**config.mk**
```make
export PLATFORM = asap7
export DESIGN_NAME = gps_corr_dump_capture
export DESIGN_NICKNAME = d
export VERILOG_FILES = /design/src/rtl/gps_dump_pkg.sv /design/src/rtl/gps_dump_fifo.sv /design/src/rtl/gps_corr_dump_capture.sv
export SDC_FILE = /design/constraint.sdc
export NUM_CORES = 2
export LEC_CHECK = 0
export ABC_CLOCK_PERIOD_IN_PS = 2610
export BUFFER_PORTS_ARGS = -buffer_cell BUFx2_ASAP7_75t_R
export CAP_MARGIN = 20
export CORE_MARGIN = 0.5
export CORE_UTILIZATION = 56
export CORNER = TC
export CTS_BUF_LIST = BUFx4_ASAP7_75t_R BUFx8_ASAP7_75t_R
export DETAILED_ROUTE_END_ITERATION = 16
export PLACE_DENSITY = 0.87
export SKIP_CTS_REPAIR_TIMING = 1
export SYNTH_ARGS = -nofsm -noshare
export SYNTH_HDL_FRONTEND = slang
export SYNTH_SLANG_ARGS = --single-unit
```
**constraint.sdc**
```tcl
# times in ps, capacitances in fF
create_clock -name clk -period 2610 [get_ports clk]
set_input_delay 522 -clock clk [delete_from_list [all_inputs] [get_ports clk]]
set_output_delay 522 -clock clk [all_outputs]
set_load 0.5 [all_outputs]
```
**src/rtl/gps_dump_pkg.sv**
```systemverilog
// Shared types for the correlator dump capture block.
// GPS_DUMP_TIMESTAMP_EN adds a 48-bit sample timestamp field to each record.
package gps_dump_pkg;

  localparam int unsigned ACC_W  = 18;
  localparam int unsigned SQ_W   = 2 * ACC_W;
  localparam int unsigned POW_W  = 2 * ACC_W;
  localparam int unsigned DCNT_W = 32;
  localparam int unsigned CNT_W  = 16;
  localparam int unsigned TS_W   = 48;

  localparam logic [CNT_W-1:0] CNT_SAT = 16'hFFFF;

  typedef enum logic [2:0] {
    IDLE = 3'd0,
    SQ0  = 3'd1,
    SQ1  = 3'd2,
    SQ2  = 3'd3,
    SQ3  = 3'd4,
    SQ4  = 3'd5,
    SQ5  = 3'd6,
    PUSH = 3'd7
  } state_e;

  // One complete dump record as it travels through the FIFO.
  typedef struct packed {
`ifdef GPS_DUMP_TIMESTAMP_EN
    logic [TS_W-1:0]   timestamp;
`endif
    logic [DCNT_W-1:0] dump_count;
    logic [ACC_W-1:0]  ie;
    logic [ACC_W-1:0]  qe;
    logic [ACC_W-1:0]  ip;
    logic [ACC_W-1:0]  qp;
    logic [ACC_W-1:0]  il;
    logic [ACC_W-1:0]  ql;
    logic [POW_W-1:0]  pe;
    logic [POW_W-1:0]  pp;
    logic [POW_W-1:0]  pl;
  } dump_rec_t;

  function automatic logic [CNT_W-1:0] sat_inc(input logic [CNT_W-1:0] v);
    return (v == CNT_SAT) ? v : v + CNT_W'(1);
  endfunction

endpackage

```
**src/rtl/gps_dump_fifo.sv**
```systemverilog
// First-word-fall-through record FIFO with a registered head and level.
// Head fields hold their last value while empty; extra pointer bit separates full from empty.
module gps_dump_fifo
  import gps_dump_pkg::*;
#(
  parameter int unsigned DEPTH = 4
) (
  input  logic                   clk,
  input  logic                   rstn,
  input  logic                   clr,
  input  logic                   i_push,
  input  dump_rec_t              i_data,
  input  logic                   i_pop,
  output dump_rec_t              o_head,
  output logic                   o_valid,
  output logic [$clog2(DEPTH):0] o_level,
  output logic                   o_reject_c
);

  localparam int unsigned AW = $clog2(DEPTH);
  localparam int unsigned PW = AW + 1;

  dump_rec_t     r_mem [DEPTH];
  dump_rec_t     r_head;
  dump_rec_t     w_head_n;
  logic [PW-1:0] r_wr_ptr;
  logic [PW-1:0] r_rd_ptr;
  logic [PW-1:0] r_level;
  logic          r_valid;
  logic [PW-1:0] w_level;
  logic [PW-1:0] w_level_n;
  logic [PW-1:0] w_wr_ptr_n;
  logic [PW-1:0] w_rd_ptr_n;
  logic          w_full;
  logic          w_pop;
  logic          w_push_ok;

  assign w_level    = r_wr_ptr - r_rd_ptr;
  assign w_full     = (w_level == PW'(DEPTH));
  assign w_pop      = i_pop & r_valid;
  // A full FIFO still accepts a push when the head leaves in the same cycle.
  assign w_push_ok  = i_push & (~w_full | w_pop);
  assign o_reject_c = i_push & ~w_push_ok;
  assign w_wr_ptr_n = r_wr_ptr + PW'(w_push_ok);
  assign w_rd_ptr_n = r_rd_ptr + PW'(w_pop);
  assign w_level_n  = w_wr_ptr_n - w_rd_ptr_n;

  // Next head bypasses storage when it is the record being written right now.
  always_comb begin
    w_head_n = r_mem[w_rd_ptr_n[AW-1:0]];
    if (w_push_ok && (w_rd_ptr_n[AW-1:0] == r_wr_ptr[AW-1:0])) begin
      w_head_n = i_data;
    end
  end

  always_ff @(posedge clk) begin
    if (w_push_ok) begin
      r_mem[r_wr_ptr[AW-1:0]] <= i_data;
    end
  end

  always_ff @(posedge clk or negedge rstn) begin
    if (!rstn) begin
      r_wr_ptr <= '0;
      r_rd_ptr <= '0;
      r_level  <= '0;
      r_valid  <= 1'b0;
      r_head   <= '0;
    end else if (clr) begin
      r_wr_ptr <= '0;
      r_rd_ptr <= '0;
      r_level  <= '0;
      r_valid  <= 1'b0;
      r_head   <= '0;
    end else begin
      r_wr_ptr <= w_wr_ptr_n;
      r_rd_ptr <= w_rd_ptr_n;
      r_level  <= w_level_n;
      r_valid  <= (w_level_n != '0);
      if (w_level_n != '0) begin
        r_head <= w_head_n;
      end
    end
  end

  assign o_head  = r_head;
  assign o_valid = r_valid;
  assign o_level = r_level;

endmodule

```
**src/rtl/gps_corr_dump_capture.sv**
```systemverilog
// Captures correlator E/P/L dumps, squares them through one shared multiplier
// and queues records to the tracking CPU. GPS_DUMP_TIMESTAMP_EN adds rec_timestamp.
module gps_corr_dump_capture
  import gps_dump_pkg::*;
#(
  parameter int unsigned DEPTH = 4
) (
  input  logic                    clk,
  input  logic                    rstn,
  input  logic                    clr,
  input  logic                    dump,
  input  logic [DCNT_W-1:0]       dump_count,
  input  logic signed [ACC_W-1:0] i_early,
  input  logic signed [ACC_W-1:0] q_early,
  input  logic signed [ACC_W-1:0] i_prompt,
  input  logic signed [ACC_W-1:0] q_prompt,
  input  logic signed [ACC_W-1:0] i_late,
  input  logic signed [ACC_W-1:0] q_late,
  output logic                    rec_valid,
  input  logic                    rec_ready,
  output logic [DCNT_W-1:0]       rec_dump_count,
  output logic signed [ACC_W-1:0] rec_ie,
  output logic signed [ACC_W-1:0] rec_qe,
  output logic signed [ACC_W-1:0] rec_ip,
  output logic signed [ACC_W-1:0] rec_qp,
  output logic signed [ACC_W-1:0] rec_il,
  output logic signed [ACC_W-1:0] rec_ql,
  output logic [POW_W-1:0]        rec_pe,
  output logic [POW_W-1:0]        rec_pp,
  output logic [POW_W-1:0]        rec_pl,
`ifdef GPS_DUMP_TIMESTAMP_EN
  output logic [TS_W-1:0]         rec_timestamp,
`endif
  output logic [$clog2(DEPTH):0]  fifo_level,
  output logic [CNT_W-1:0]        drop_count,
  output logic [CNT_W-1:0]        ovf_count,
  output logic                    ovf_sticky
);

  state_e                  r_state;
  state_e                  w_state_n;
  dump_rec_t               r_rec;
  dump_rec_t               w_head;
  logic                    w_load;
  logic                    w_drop;
  logic                    w_push;
  logic                    w_reject;
  logic signed [ACC_W-1:0] w_op;
  logic signed [SQ_W-1:0]  w_sq;
  logic [POW_W-1:0]        w_sq_u;
  logic [CNT_W-1:0]        r_drop_cnt;
  logic [CNT_W-1:0]        r_ovf_cnt;
  logic                    r_ovf_sticky;
`ifdef GPS_DUMP_TIMESTAMP_EN
  logic [TS_W-1:0]         r_ts;
`endif

  // State register.
  always_ff @(posedge clk or negedge rstn) begin
    if (!rstn) begin
      r_state <= IDLE;
    end else if (clr) begin
      r_state <= IDLE;
    end else begin
      r_state <= w_state_n;
    end
  end

  // Fixed seven-cycle walk once a dump has been accepted.
  always_comb begin
    w_state_n = r_state;
    unique case (r_state)
      IDLE:    if (dump) w_state_n = SQ0;
      SQ0:     w_state_n = SQ1;
      SQ1:     w_state_n = SQ2;
      SQ2:     w_state_n = SQ3;
      SQ3:     w_state_n = SQ4;
      SQ4:     w_state_n = SQ5;
      SQ5:     w_state_n = PUSH;
      PUSH:    w_state_n = IDLE;
      default: w_state_n = IDLE;
    endcase
  end

  // Per-state controls and multiplier operand select.
  always_comb begin
    w_load = 1'b0;
    w_drop = 1'b0;
    w_push = 1'b0;
    w_op   = '0;
    unique case (r_state)
      IDLE:    w_load = dump;
      SQ0:     w_op   = r_rec.ie;
      SQ1:     w_op   = r_rec.qe;
      SQ2:     w_op   = r_rec.ip;
      SQ3:     w_op   = r_rec.qp;
      SQ4:     w_op   = r_rec.il;
      SQ5:     w_op   = r_rec.ql;
      PUSH:    w_push = 1'b1;
      default: w_op   = '0;
    endcase
    if (dump && (r_state != IDLE)) begin
      w_drop = 1'b1;
    end
  end

  // Shared squarer; the square of a signed value is never negative.
  assign w_sq   = SQ_W'(w_op) * SQ_W'(w_op);
  assign w_sq_u = POW_W'($unsigned(w_sq));

  // Capture registers and power accumulators.
  always_ff @(posedge clk or negedge rstn) begin
    if (!rstn) begin
      r_rec <= '0;
    end else if (clr) begin
      r_rec <= '0;
    end else begin
      if (w_load) begin
        r_rec.dump_count <= dump_count;
        r_rec.ie         <= i_early;
        r_rec.qe         <= q_early;
        r_rec.ip         <= i_prompt;
        r_rec.qp         <= q_prompt;
        r_rec.il         <= i_late;
        r_rec.ql         <= q_late;
`ifdef GPS_DUMP_TIMESTAMP_EN
        r_rec.timestamp  <= r_ts;
`endif
      end
      unique case (r_state)
        SQ0:     r_rec.pe <= w_sq_u;
        SQ1:     r_rec.pe <= r_rec.pe + w_sq_u;
        SQ2:     r_rec.pp <= w_sq_u;
        SQ3:     r_rec.pp <= r_rec.pp + w_sq_u;
        SQ4:     r_rec.pl <= w_sq_u;
        SQ5:     r_rec.pl <= r_rec.pl + w_sq_u;
        default: ;
      endcase
    end
  end

  // Drop / overflow bookkeeping.
  always_ff @(posedge clk or negedge rstn) begin
    if (!rstn) begin
      r_drop_cnt   <= '0;
      r_ovf_cnt    <= '0;
      r_ovf_sticky <= 1'b0;
    end else if (clr) begin
      r_drop_cnt   <= '0;
      r_ovf_cnt    <= '0;
      r_ovf_sticky <= 1'b0;
    end else begin
      if (w_drop) begin
        r_drop_cnt <= sat_inc(r_drop_cnt);
      end
      if (w_reject) begin
        r_ovf_cnt    <= sat_inc(r_ovf_cnt);
        r_ovf_sticky <= 1'b1;
      end
    end
  end

`ifdef GPS_DUMP_TIMESTAMP_EN
  // Free-running sample counter.
  always_ff @(posedge clk or negedge rstn) begin
    if (!rstn) begin
      r_ts <= '0;
    end else if (clr) begin
      r_ts <= '0;
    end else begin
      r_ts <= r_ts + TS_W'(1);
    end
  end
`endif

  gps_dump_fifo #(
    .DEPTH (DEPTH)
  ) u_fifo (
    .clk        (clk),
    .rstn       (rstn),
    .clr        (clr),
    .i_push     (w_push),
    .i_data     (r_rec),
    .i_pop      (rec_ready),
    .o_head     (w_head),
    .o_valid    (rec_valid),
    .o_level    (fifo_level),
    .o_reject_c (w_reject)
  );

  assign rec_dump_count = w_head.dump_count;
  assign rec_ie         = w_head.ie;
  assign rec_qe         = w_head.qe;
  assign rec_ip         = w_head.ip;
  assign rec_qp         = w_head.qp;
  assign rec_il         = w_head.il;
  assign rec_ql         = w_head.ql;
  assign rec_pe         = w_head.pe;
  assign rec_pp         = w_head.pp;
  assign rec_pl         = w_head.pl;
`ifdef GPS_DUMP_TIMESTAMP_EN
  assign rec_timestamp  = w_head.timestamp;
`endif
  assign drop_count     = r_drop_cnt;
  assign ovf_count      = r_ovf_cnt;
  assign ovf_sticky     = r_ovf_sticky;

endmodule

```
After elaboration in Yosys (flattened, before gate mapping)
Memory sizes are Yosys's and may differ from the RTL's.
Cells that the tools add are included.
{ "word_totals": {"register_bits": 542, "ramBits": 992, "inputBits": 145, "out_inout_bits": 285, "word_cells": 102, "memories": 1} }
{ "classes": {"add_sub_neg": 9, "multipliers": 1, "n_eq_ne": 14, "mux": 29, "n_bitwise": 6, "n_reduce_logical": 14} }
{ "mem_list": {"columns": ["name", "words", "width", "rd", "rd_ports_with_merged_regs", "write_ports", "line_no", "source"], "rows": [
  ["u_fifo.r_mem", 4, 248, 1, 0, 1, "gps_dump_fifo.sv:23", "dump_rec_t r_mem [DEPTH];"]
]} }
{ "op_table": {"columns": ["cell", "n"], "rows": [
  ["2-to-1 mux 248 bit", 4],
  ["one-hot mux 36 bit (2 select lines)", 3],
  ["2-to-1 mux 140 bit", 1],
  ["adder 36 bit", 3],
  ["one-hot mux 18 bit (6 select lines)", 1],
  ["2-to-1 mux 16 bit", 6],
  ["multiplier 18 x 18 -> 36 bit", 1],
  ["adder 16 x 1 -> 16 bit, second input constant", 2],
  ["equality test 16 bit, second input constant", 2],
  ["one-hot mux 3 bit (8 select lines)", 1],
  ["equality test 3 bit, second input constant", 5],
  ["2-to-1 mux 3 bit", 5],
  ["nonzero test 3 bit", 5],
  ["2-to-1 mux 1 bit", 8],
  ["nonzero test 2 bit", 4],
  ["adder 3 x 1 -> 3 bit", 2],
  ["equality test 3 x 2 -> 1 bit, second input constant", 2],
  ["subtractor 3 bit", 2],
  ["inequality test 2 bit, second input constant", 2],
  ["AND reduction 2 bit", 2],
  ["bitwise AND 1 bit", 3],
  ["equality test 3 x 1 -> 1 bit, second input constant", 1],
  ["zero test 3 bit", 1],
  ["inequality test 3 bit, second input constant", 1],
  ["other kinds (4)", 6]
]} }

Longest topological paths before layout
{ "depth": {"ltp_word": 10, "ltp_mapped": 43, "depth_no_buf": 37} }

Hierarchy
From an unflattened synthesis, not the netlist that was laid out.
{ "hier_totals": {"cells_unflattened": 10230, "hier_area_um2": 1319.738} }
{ "by_module_without_submodules": {"columns": ["mod", "instances", "cells_each", "area_per_inst_um2", "seq_area_each_um2"], "rows": [
  ["gps_dump_fifo", 1, 6739, 877.147, 387.070],
  ["gps_corr_dump_capture", 1, 3491, 442.590, 107.659]
]} }

Worst setup path after synthesis
OpenSTA, ideal clock, no wires.
{ "synth_timing": {"kind": "reg-to-reg", "startpoint": "register r_state[0]", "endpoint": "register r_rec[105] (netlist name)", "setup_ps": 8.6, "arrival_ps": 1386.7, "required_ps": 2601.4, "slack_ps": 1214.8, "stages_incl_launch_ff": 38, "n_path_buf": 6, "period_less_slack_ps": 1395.2, "path_cell_list": "DFFASRHQNx1 > BUFx3 > BUFx2 > AND3x1 > BUFx2 > AO32x1 > OR3x1 > BUFx2 > BUFx2 > BUFx2 > AND2x2 > FAx1 > INVx1 > FAx1 > NOR2x1 > FAx1 > INVx1 > FAx1 > [2 not listed] > XOR2x2 > AND2x2 > AND2x2 > OA211x2 > AOI211x1 > OA31x2 > OA21x2 > XOR2x2 > OA21x2 > OA211x2 > OR4x1 > OA21x2 > OA211x2 > OA211x2 > OR3x1 > AND4x1 > OR4x1 > AO21x1"} }
{ "synth_via": {"elab_chain_cells": 6, "word_cells_on_any_way": 12, "classes_between": "add/sub: 1; mul: 1; eq/ne: 6; mux: 3; reduce/logical: 1"} }
{ "synth_rtl": {"columns": ["element", "line_no", "source"], "rows": [
  ["from (decl)", "gps_corr_dump_capture.sv:40", "state_e r_state;"],
  ["from (signal assigned)", "gps_corr_dump_capture.sv:65", "r_state <= w_state_n;"],
  ["equality test 3 bit (tied with other cells)", "gps_corr_dump_capture.sv:91", "unique case (r_state)"],
  ["one-hot mux 18 bit (6 select lines)", "gps_corr_dump_capture.sv:91", null],
  ["multiplier 18 x 18 -> 36 bit", "gps_corr_dump_capture.sv:108", "assign w_sq = SQ_W'(w_op) * SQ_W'(w_op);"],
  ["adder 36 bit", "gps_corr_dump_capture.sv:132", "SQ1: r_rec.pe <= r_rec.pe + w_sq_u;"],
  ["one-hot mux 36 bit (2 select lines)", "gps_corr_dump_capture.sv:130", "unique case (r_state)"],
  ["2-to-1 mux 248 bit", "gps_corr_dump_capture.sv:115", "end else if (clr) begin"],
  ["to (decl)", "gps_corr_dump_capture.sv:42", "dump_rec_t r_rec;"]
]} }
Several ways; a longest one is shown, not always the timed one.
A chain may end at the register's enable or synchronous reset.

Worst setup path in the final report
{ "layout_timing": {"startpoint": "register r_state[1]", "endpoint": "register r_rec[106] (netlist name)"} }
The elaborated chain is that of the path after synthesis.

==> impl_metrics.tcl <==
set metrics [dict create \
    status "finished, violations left" \
    violations "max-slew violations" \
    path_depth 34 \
    startpoint_type "register" \
    fill_cells 10482 \
    m3_length_um 15600 \
    peakVddDrop_mv 1.06 \
    ys.flop_type "DFFHQNx1" \
    finalMaxSlewViolations 149 \
    synth_area_mm2 0.00132 \
    h-tree-depth 4 \
    finalSetupViolCount 0 \
    routabilityCongestion 0.618 \
    max_freq_mhz 569 \
    min_path_type "reg -> reg" \
    place_hpwl_um 20900 \
    rows 179 \
    grt_max_degree 183 \
    p_per_area_mw_per_mm2 1400 \
    reg2reg_from "r_state[1]" \
    rr_endpoint "r_rec[106]" \
    vias 93941 \
    synthArstFlopShare_pct 35.3 \
    clk_latency_ps 122 \
    cts_buffers 179 \
    die_h_um 49.6 \
    dieWidth_um 49.6 \
    wl_per_cell_um 2.75 \
    min_period_ps 1757 \
    cts_buffer_depth 3 \
    cp-startpoint "r_state[1]" \
    arrival_ps 1849 \
    layout-drive-gt1-share_pct 35.9 \
    worst-path-max-fanout 31 \
    cp_slowest_cell "DFFASRHQNx1" \
    dr.first_iter.drc_count 2321 \
    multi_input_area_um2 717 \
    postLayoutCoreUtil_pct 59.6 \
    antenna_left 0 \
    relSlewSlack_pct -28.4 \
    crit_buf_inv 6 \
    cts_tree "built" \
    via_per_inst 8.37 \
    clock-sinks 1534 \
    wl_m2_um 9630 \
    cp.required_ps 2702 \
    report.final.hold_viol_count 0 \
    wl_m4_um 4710 \
    ff_latch_area_um2 495 \
    core_area_mm2 0.00234 \
    ys_ff_latch 1534 \
    leakagePower_nw 1370 \
    start_util_pct 56.3 \
    rsz0062_at_grt "no" \
    final_common_cell "NAND2x1" \
    tns_ps 0 \
    synth_cell_type_count 48 \
    fin_skew_ps 13.0 \
    avgSynthCellArea_um2 0.130 \
    timing.final.crit_share_pct 67.3 \
    drv_cap 0 \
    nets 11018 \
    diodes 0 \
    crit_family "simple AND/OR/NAND/NOR gates" \
    ios 430 \
    syn_inst 10152 \
    end_kind "register" \
    layout_common_cells "NAND2x1, OA21x2, INVx1, DFFHQNx1" \
    r2r_setup_slack_ps 853 \
    dieArea_mm2 0.00246 \
    critical_path_class "reg -> reg" \
    hold_ws_ps 52.5 \
    endpoint "r_rec[106]" \
    grt_pass1_wl_um 46600 \
    ys_seq_area_share_pct 37.5 \
    clk_pin_slew_ps 17 \
    grt_overflow 0 \
    gr-usage-all-layers_pct 14.8 \
    syn2layout_area_growth_pct 5.73 \
    cts_root_buf "BUFx8" \
    slowest_delay_ps 150 \
    ff2ff_path_depth 34 \
    routed_wirelength_um 30900 \
    port_buffers 429 \
    synth_warnings 1 \
    route.detailed.drc 0 \
    grt_pass1_vias 84944 \
    drt_pre_antenna_iters 5 \
    max_slew.worst_pin.slew_ps 411 \
]
[cell families after synthesis]
group           count (synthesis)  share of synthesized area [%]
flops                        1534                           37.5
fa+ha+maj                     382                           5.15
compound gates               2986                           25.1
buf+inv                      1958                           8.23
simple gates                 2918                           19.5
other cells                     1                        0.00331
xor+xnor                      373                           4.53
[how the worst min path moves through the flow]
| stage | startpoint | end | slack [ps] | depth (start not counted) |
|---|---|---|---|---|
| floorplan | u_fifo.r_mem[3][101] | u_fifo.r_mem[3][101] | 51 | 1 |
| global route | u_fifo.r_mem[3][89] | u_fifo.r_mem[3][89] | 53 | 1 |
| CTS | u_fifo.r_mem[3][89] | u_fifo.r_mem[3][89] | 53 | 1 |
| finish | u_fifo.r_mem[3][79] | u_fifo.r_mem[3][79] | 52 | 1 |
| detailed placement | u_fifo.r_mem[3][89] | u_fifo.r_mem[3][89] | 53 | 1 |
| global placement | u_fifo.r_mem[3][89] | u_fifo.r_mem[3][89] | 52 | 1 |
[where the power goes]
group / total (W) / internal [W] / leakage [nW] / switching (W)
combinational: 0.000628 / 0.000288 / 1010 / 0.000339
clock: 0.000599 / 0.000338 / 65.1 / 0.000261
sequential: 0.000729 / 0.000682 / 295 / 0.0000468
total: 0.00196 / 0.00131 / 1370 / 0.000647
[state kept, by name, summed over array words and instances, names as in the netlist]
| register | count |
|---|---|
| drop_count | 16 |
| ovf_count | 16 |
| ovf_sticky | 1 |
| r_rec | 248 |
| r_state | 3 |
| u_fifo.o_head | 248 |
| u_fifo.o_level | 3 |
| u_fifo.o_valid | 1 |
| u_fifo.r_mem | 992 |
| u_fifo.r_rd_ptr | 3 |
| u_fifo.r_wr_ptr | 3 |
[per-layer routing]
layer	vias up	GRT usage, %	share of wire (%)
M7	-	0.0383	0.029
M6	4	0	0.048
M5	18	3.34	3.2
M4	880	4.39	15
M3	8039	31.0	50
M2	51754	33.6	31
M1	33246	-	-
[synth_stat cells, types with 7 or more instances]
master	count	share of area, %
AO221x1	24	0.27
OR2x2	353	2.3
OR5x1	7	0.062
FAx1	246	3.8
OA21x2	1217	9.4
INVx1	1173	3.9
BUFx2	774	4.3
AND4x1	25	0.19
AOI21x1	219	1.9
AND2x2	318	2.1
AO22x1	146	1.5
NOR3x1	9	0.11
OA31x2	13	0.22
AO211x2	7	0.12
AND5x1	9	0.080
AO31x2	10	0.18
NAND2x1	1467	9.7
OA22x2	8	0.088
XNOR2x2	241	2.9
OAI21x1	296	2.6
OA222x2	27	0.36
AOI22x1	7	0.077
NOR2x1	380	2.5
AO32x1	68	0.60
OR3x1	121	0.80
AO21x1	356	2.4
DFFASRHQNx1	542	16
DFFHQNx1	992	22
AND3x1	180	1.2
OAI22x1	34	0.38
MAJx2	136	1.4
NAND3x1	10	0.12
OR4x1	38	0.29
OA211x2	532	4.7
XOR2x2	129	1.6
AOI211x1	8	0.11
[through the flow]
stage	power (W)	cell area, um^2	setup slack, ps	cells
final	0.00196	1400	853	11230
after global routing	0.00200	1400	814	11230
after CTS	0.00194	1390	888	11225
after detailed placement	0.00136	1340	888	10889
after floorplan	0.00127	1340	1215	10693
after global placement	0.00135	1340	916	10889
[final cells by class]
cell class	count	area share (%)
flip-flops and latches	1534	35.4
clock buffers	295	3.28
tie cells	542	1.70
repair buffers	533	3.19
inverters	1178	3.70
clock inverters	41	0.391
multi-input cells	6659	51.4
well taps	448	0.936
Power figures use the tool's default switching activity.
